### src/rtl/adder_pkg.sv
// Shared types and defaults for the adder pipeline stages.
package adder_pkg;
  localparam int DATA_W = 32;

  typedef enum logic [1:0] {
    IDLE  = 2'd0,
    ACCUM = 2'd1,
    HOLD  = 2'd2
  } acc_state_t;
endpackage

### src/rtl/acc_sat_add.sv
// ACC_W-bit unsigned adder with carry out; clamps to all-ones on carry when
// ADDER_SUM_ACC_SAT_EN is defined, otherwise wraps modulo 2^ACC_W.
module acc_sat_add #(
  parameter int ACC_W = 40
) (
  input  logic [ACC_W-1:0] i_a,
  input  logic [ACC_W-1:0] i_b,
  output logic [ACC_W-1:0] o_sum,
  output logic             o_carry
);
  logic [ACC_W:0] w_full;

  assign w_full  = {1'b0, i_a} + {1'b0, i_b};
  assign o_carry = w_full[ACC_W];

`ifdef ADDER_SUM_ACC_SAT_EN
  // A clamped total stays clamped: any non-zero addend carries again.
  assign o_sum = o_carry ? {ACC_W{1'b1}} : w_full[ACC_W-1:0];
`else
  assign o_sum = w_full[ACC_W-1:0];
`endif
endmodule

### src/rtl/adder_sum_accumulator.sv
// Accumulates a block of block_len sums into a wide total held on a valid/ready port.
// Saturating vs wrapping arithmetic selected by ADDER_SUM_ACC_SAT_EN (see acc_sat_add).
module adder_sum_accumulator
  import adder_pkg::*;
#(
  parameter int DATA_W = adder_pkg::DATA_W,
  parameter int ACC_W  = 40,
  parameter int CNT_W  = 8
) (
  input  logic              clk,
  input  logic              reset,
  input  logic              in_valid,
  input  logic [DATA_W-1:0] in_sum,
  output logic              in_ready,
  input  logic [CNT_W-1:0]  block_len,
  output logic              out_valid,
  input  logic              out_ready,
  output logic [ACC_W-1:0]  out_acc,
  output logic [CNT_W-1:0]  out_count,
  output logic              overflow,
  output logic              busy
);
  acc_state_t       r_state;
  logic [ACC_W-1:0] r_acc;
  logic [CNT_W-1:0] r_cnt;
  logic [CNT_W-1:0] r_len;
  logic             r_ovf;

  logic [ACC_W-1:0] w_sum_ext;
  logic [ACC_W-1:0] w_add_sum;
  logic             w_add_carry;
  logic [CNT_W-1:0] w_len_eff;
  logic [CNT_W-1:0] w_cnt_nxt;
  logic             w_accept;

  assign w_sum_ext = ACC_W'(in_sum);
  assign w_len_eff = (block_len == '0) ? CNT_W'(1) : block_len;
  assign w_cnt_nxt = r_cnt + CNT_W'(1);
  assign w_accept  = in_valid && in_ready;

  acc_sat_add #(.ACC_W(ACC_W)) u_add (
    .i_a     (r_acc),
    .i_b     (w_sum_ext),
    .o_sum   (w_add_sum),
    .o_carry (w_add_carry)
  );

  always_ff @(posedge clk or posedge reset) begin
    if (reset) begin
      r_state <= IDLE;
      r_acc   <= '0;
      r_cnt   <= '0;
      r_len   <= '0;
      r_ovf   <= 1'b0;
    end else begin
      case (r_state)
        IDLE: begin
          if (w_accept) begin
            r_len   <= w_len_eff;
            r_acc   <= w_sum_ext;
            r_cnt   <= CNT_W'(1);
            r_ovf   <= 1'b0;
            r_state <= (w_len_eff == CNT_W'(1)) ? HOLD : ACCUM;
          end
        end
        ACCUM: begin
          if (w_accept) begin
            r_acc <= w_add_sum;
            r_cnt <= w_cnt_nxt;
            r_ovf <= r_ovf | w_add_carry;
            if (w_cnt_nxt == r_len) r_state <= HOLD;
          end
        end
        HOLD: begin
          if (out_ready) r_state <= IDLE;
        end
        default: r_state <= IDLE;
      endcase
    end
  end

  // Everything below is decoded from registers only; no input-to-output paths.
  assign in_ready  = (r_state != HOLD);
  assign out_valid = (r_state == HOLD);
  assign busy      = (r_state != IDLE);
  assign out_acc   = r_acc;
  assign out_count = r_cnt;
  assign overflow  = r_ovf;
endmodule

### config.mk
export PLATFORM = ihp-sg13g2
export DESIGN_NAME = adder_sum_accumulator
export DESIGN_NICKNAME = d
export VERILOG_FILES = /design/src/rtl/adder_pkg.sv /design/src/rtl/acc_sat_add.sv /design/src/rtl/adder_sum_accumulator.sv
export SDC_FILE = /design/constraint.sdc
export NUM_CORES = 1
export LEC_CHECK = 0
export ABC_AREA = 1
export BUFFER_PORTS_ARGS = -buffer_cell sg13g2_buf_2
export CAP_MARGIN = 0
export CORE_MARGIN = 22
export CORE_UTILIZATION = 59
export CTS_BUF_LIST = sg13g2_buf_4 sg13g2_buf_8
export DETAILED_ROUTE_END_ITERATION = 8
export PLACE_DENSITY = 0.92
export SYNTH_ARGS = -nofsm -noshare
export SYNTH_HDL_FRONTEND = slang
export SYNTH_HIERARCHICAL = 1
export SYNTH_SLANG_ARGS = --single-unit
### constraint.sdc
create_clock -name clk -period 2.95 [get_ports clk]
set_clock_uncertainty 0.2 [all_clocks]
set_input_delay 0.295 -clock clk [delete_from_list [all_inputs] [get_ports clk]]
set_output_delay 0.295 -clock clk [all_outputs]
set_load 0.005 [all_outputs]
==> results of run 1 <==
per-layer routing:
metal	global-route usage [%]	share of wire (%)	vias to the layer above	routed length, um
Metal1	-	-	2763	-
Metal2	24.6	54	2379	10500
Metal3	13.9	41	158	7860
Metal4	0.619	5.1	0	981
Metal5	0	0	-	0
cell usage after synthesis:
master | n | share of area, %
nor2_1 | 112 | 9.3
buf_8 | 1 | 0.27
inv_1 | 90 | 5.6
nor2b_1 | 28 | 2.9
nor2b_2 | 1 | 0.14
nor2_2 | 3 | 0.37
nor4_1 | 1 | 0.12
a22oi_1 | 2 | 0.25
and2_1 | 2 | 0.21
buf_1 | 16 | 1.3
xor2_1 | 10 | 1.7
nand3b_1 | 1 | 0.14
inv_2 | 1 | 0.083
nand2_2 | 47 | 5.8
nand3_1 | 24 | 2.5
tielo | 1 | 0.083
mux2_1 | 3 | 0.62
nand2b_2 | 1 | 0.17
a21oi_1 | 51 | 5.3
nand4_1 | 3 | 0.37
nor3_1 | 5 | 0.52
o21ai_1 | 86 | 8.9
nand2_1 | 150 | 12
a221oi_1 | 2 | 0.33
nand2b_1 | 11 | 1.1
xnor2_1 | 37 | 6.1
or2_1 | 6 | 0.62
dfrbpq_1 | 59 | 33
state kept, by name, summed over array words and instances (netlist names):
signal,cells
overflow,1
r_len,8
r_state,2
out_acc,40
out_count,8
worst max-delay path by stage:
stage	to	cells after the start	from
final	out_acc[37]$_DFFE_PP0P_	29	in_sum[1]
after detailed placement	out_acc[37]$_DFFE_PP0P_	29	in_sum[0]
after global placement	out_acc[38]$_DFFE_PP0P_	29	in_sum[0]
after CTS	out_acc[37]$_DFFE_PP0P_	29	in_sum[1]
after global routing	overflow$_DFFE_PP0P_	32	in_sum[1]
after floorplan	out_acc[37]$_DFFE_PP0P_	28	in_sum[0]
logic make-up (layout without fill, tap and decap cells):
family | count (synthesis) | count (layout) | share of synthesized area, %
other | 1 | 16 | 0.0826
AO/OA/AOI/OAI | 141 | 141 | 14.7
AND/OR/NAND/NOR | 395 | 395 | 36.6
flip-flops | 59 | 59 | 32.9
XOR/XNOR | 47 | 47 | 7.77
buffers and inverters | 108 | 277 | 7.25
multiplexers | 3 | 3 | 0.620
layout make-up:
class                   instances  area (sq um)
fillers                       696          3890
clock inverters                 5          27.2
repair buffers                164          1690
multi-input cells             586          5250
inverters                      91           497
tie cells                      16           116
flip-flops and latches         59          2890
clock buffers                  17           392
per-stage QoR:
| step | utilization (%) | hold WS (ns) | setup slack, ns |
|---|---|---|---|
| after floorplan | - | 0.0693 | 0.668 |
| after global placement | 66.8 | 0.0721 | 0.440 |
| final | 73.6 | 0.0179 | 0.246 |
| after global routing | 73.6 | 0.00264 | 0.0193 |
| after detailed placement | 66.8 | 0.0851 | 0.323 |
| after CTS | 73.5 | 0.000562 | 0.301 |
power by group:
part           switching (mW)  internal, mW  total, mW
Combinational            1.18         0.852       2.04
Clock                   0.243         0.413      0.656
Sequential              0.200          1.54       1.74
repair_timing:
item | CTS | global route
setup buffers | 0 | 0
endpoints found under the hold margin | 35 | 1
hold buffers | 35 | 1
==> results.cfg, run 1 <==
[detailed_routing]
first_iter_violations = 306
drt-pass1-iter-count = 4
via_count = 5300
drt-vias-per-instance = 5.65
ant_nets = 0
wl_per_cell_um = 20.6
detail_route.drc_violations = 0
drt_wl_total_mm = 19.3

[grt]
grtUsageTotal_pct = 9.43
first_global_vias = 5071
grt_antenna_before_repair = 0
grt_first_pass_wirelength_mm = 30.9
grt.overflow.total = 0
grt_start_max_net_pins = 17

[placed_design]
finalWeightedCongestion = 0.520
portBuffers = 95
dp.final_hpwl_mm = 14.8
dp.cells = 880
place_area_sq_mm = 0.00985

[sta]
hold_violations = 0
timing.setup.tns_ns = 0
maxSlewViolCount = 0
maxSlewHeadroom_pct = 87.7
grt_setup_unrepaired = no
transition_time_at_the_pin_with_the_least_slew_margin_ns = 0.310
setup_viol_count_final = 0
final.period_utilization_pct = 91.6
fmaxAchievable_mhz = 370
min_period_ns = 2.70
pins_over_their_fanout_limit = 1

[floorplanning]
die_w_um = 166
core_area_sq_mm = 0.0147
tapcell.inserted = 0
pin_count = 96
placementRows = 32
die_h_um = 166
start_util_pct = 59.6
fp.dieArea_sq_mm = 0.0276

[critical_path]
worst_r2r_startpoint = out_acc[0]$_DFFE_PP0P_
worst_path_most_repeated_cell = nand2_2
critPathRequiredTime_ns = 2.95
end_kind = flop
crit_type = input pin to flop
critPathArrivalTime_ns = 2.70
cell_with_the_largest_stage_delay_on_the_worst_path = dlygate4sd3_1
timing.reg2reg.worst_path_depth = 28
slack_of_the_worst_reg_to_reg_path_ns = 0.41
cp_top_family = simple AND/OR/NAND/NOR gates
rr_endpoint = out_acc[37]$_DFFE_PP0P_
critical_path_buf_inv_count = 3
timing.critical_path.fanout_max = 3
crit_path_max_incr_delay_ns = 0.36
startpoint_type = input pin

[synth]
synth_area_sq_mm = 0.00878
post_synth.cell_area_avg_sq_um = 11.6
synth_sequential_area_ratio_pct = 32.9
netlist_instances = 754
netlist-cell-type-count = 28
synth-warning-count = 4
synth_register_bits = 59

[run_status]
failing_checks = max-fanout violations
run_status = complete, but fails checks

[clock_tree]
htree_num_levels = 4
numClockSinks = 59
tritoncts = built
cts_max_path_buffers = 2
cts_made_buffers = 17
clockRootBuffer = buf_4
post_cts_sizing = 0
clk_transition_reported_paths_ns = 0.03
insertion_delay_to_the_later_sink_of_the_worst_skew_pair_ns = 0.33

[finish]
final_area_sq_mm = 0.0109
design.final.nets = 979
layout.cells.most_common_list = nand2_1 (150), nor2_1 (112), inv_1 (95), buf_2 (95), o21ai_1 (86)
area.growth.synth_to_final_pct = 23.7
post_route_cells_drive_above_1_share_pct = 17.6
finish.cell_count_without_fillers = 938
num_antenna_cells = 0
mostFrequentLayoutCell = nand2_1

[pwr]
vdd.ir_drop.worst_uv = 6900
power_consumption_mw = 4.43
powerDensity_mw_per_mm2 = 408
total_leakage_power_nw = 318

[min_path]
hold_class = input pin to async pin

[job]
cap_viol_max_count = 0
(Power assumes the default switching activity.)
==> inputs of run 2 (changes only) <==
--- a/config.mk
+++ b/config.mk
@@ -8,6 +8,7 @@
 export ABC_AREA = 1
 export BUFFER_PORTS_ARGS = -buffer_cell sg13g2_buf_2
 export CAP_MARGIN = 0
+export CORE_ASPECT_RATIO = 1.1
 export CORE_MARGIN = 22
 export CORE_UTILIZATION = 59
 export CTS_BUF_LIST = sg13g2_buf_4 sg13g2_buf_8
==> results.cfg, run 2 (synthesis results as in run 1) <==
[clock_tree]
clk_transition_reported_paths_ns = 0.03
htree_num_levels = 4
numClockSinks = 59
cts_max_path_buffers = 2
clockRootBuffer = buf_4
post_cts_sizing = 0
tritoncts = built
cts_made_buffers = 17
insertion_delay_to_the_later_sink_of_the_worst_skew_pair_ns = 0.34

[grt]
grt.overflow.total = 0
grt_start_max_net_pins = 17
first_global_vias = 5142
grtUsageTotal_pct = 10.2
grt_first_pass_wirelength_mm = 32.4
grt_antenna_before_repair = 0

[min_path]
hold_path_end = out_acc[21]$_DFFE_PP0P_
min_from = in_sum[21]
hold_class = input pin to flop
min_path_cells = 3

[critical_path]
crit_path_max_incr_delay_ns = 0.36
crit_type = input pin to flop
timing.critical_path.fanout_max = 3
rr_endpoint = out_acc[39]$_DFFE_PP0P_
timing.reg2reg.worst_path_depth = 31
end_kind = flop
startpoint_type = input pin
worst_path_most_repeated_cell = nand2_2
cell_with_the_largest_stage_delay_on_the_worst_path = dlygate4sd3_1
worst_r2r_startpoint = out_acc[0]$_DFFE_PP0P_
critPathRequiredTime_ns = 2.94
slack_of_the_worst_reg_to_reg_path_ns = 0.46
critPathArrivalTime_ns = 2.67
critical_path_buf_inv_count = 3
cp_top_family = simple AND/OR/NAND/NOR gates

[detailed_routing]
first_iter_violations = 428
detail_route.drc_violations = 0
drt_wl_total_mm = 20.0
drt-pass1-iter-count = 4
ant_nets = 0
wl_per_cell_um = 21.4
via_count = 5316
drt-vias-per-instance = 5.68

[floorplanning]
start_util_pct = 60.6
die_h_um = 172
fp.dieArea_sq_mm = 0.0276
pin_count = 96
placementRows = 33
die_w_um = 160
core_area_sq_mm = 0.0145
tapcell.inserted = 0

[finish]
final_area_sq_mm = 0.0108
num_antenna_cells = 0
finish.cell_count_without_fillers = 936
layout.cells.most_common_list = nand2_1 (150), nor2_1 (112), inv_1 (95), buf_2 (95), o21ai_1 (86)
design.final.nets = 977
area.growth.synth_to_final_pct = 23.3
largest_register_ffs = 40
mostFrequentLayoutCell = nand2_1
post_route_cells_drive_above_1_share_pct = 17.6

[sta]
maxSlewViolCount = 0
grt_setup_unrepaired = no
min_period_ns = 2.68
maxSlewHeadroom_pct = 84.3
setup_viol_count_final = 0
setup_ws_ns = 0.267
fmaxAchievable_mhz = 373
hold_violations = 0
timing.setup.tns_ns = 0
final.period_utilization_pct = 90.9
transition_time_at_the_pin_with_the_least_slew_margin_ns = 0.393
pins_over_their_fanout_limit = 1

[placed_design]
dp_slack_ns = 0.342
finalWeightedCongestion = 0.539
place_area_sq_mm = 0.00985
portBuffers = 95
dp.cells = 880
dp.final_hpwl_mm = 15.4

[pwr]
powerDensity_mw_per_mm2 = 412
total_leakage_power_nw = 298
vdd.ir_drop.worst_uv = 6900

[job]
cap_viol_max_count = 0

[run_status]
run_status = complete, but fails checks
failing_checks = max-fanout violations
run 2: stage by stage:
stage                     power (mW)  util [%]  hold WS (ns)
final                           4.46      74.7       0.00898
after global routing            4.79      74.7       0.00201
after CTS                       4.43      74.5       0.00168
after detailed placement        3.72      68.0        0.0795
after global placement          3.66      68.0        0.0759
after floorplan                 3.13         -        0.0693
run 2: worst min-delay path: stages:
cell     delay [ns]
buf_2          0.07
nor2_1         0.07
o21ai_1        0.07
run 2: final cells by class:
| class | instances | area [sq um] |
|---|---|---|
| multi-input combinational | 586 | 5250 |
| sequential | 59 | 2890 |
| inverter | 91 | 497 |
| fill | 692 | 3660 |
| timing repair buffer | 162 | 1660 |
| clock buffer | 17 | 392 |
| tie | 16 | 116 |
| clock inverter | 5 | 27.2 |
run 2: worst max path at each step:
stage	cells after the start	endpoint	startpoint
after floorplan	28	out_acc[37]$_DFFE_PP0P_	in_sum[0]
after global placement	29	out_acc[37]$_DFFE_PP0P_	in_sum[0]
after detailed placement	31	out_acc[39]$_DFFE_PP0P_	in_sum[1]
after CTS	32	out_acc[39]$_DFFE_PP0P_	in_sum[1]
after global routing	32	out_acc[39]$_DFFE_PP0P_	in_sum[1]
final	32	out_acc[39]$_DFFE_PP0P_	in_sum[1]
run 2: routing by layer:
metal,vias to the layer above,wire [um],global-route usage (%)
Metal5,-,21,0
Metal4,2,1230,0.630
Metal3,201,7920,14.1
Metal2,2349,10900,28.3
Metal1,2764,-,-
run 2: timing repair:
action                                 in CTS  in global routing
endpoints found under the hold margin      32                  2
setup buffers                               0                  0
hold buffers                               32                  2
run 2: power breakdown:
group	switching [mW]	internal, mW
combinational	1.21	0.850
clock	0.250	0.413
sequential	0.197	1.54
total	1.66	2.80
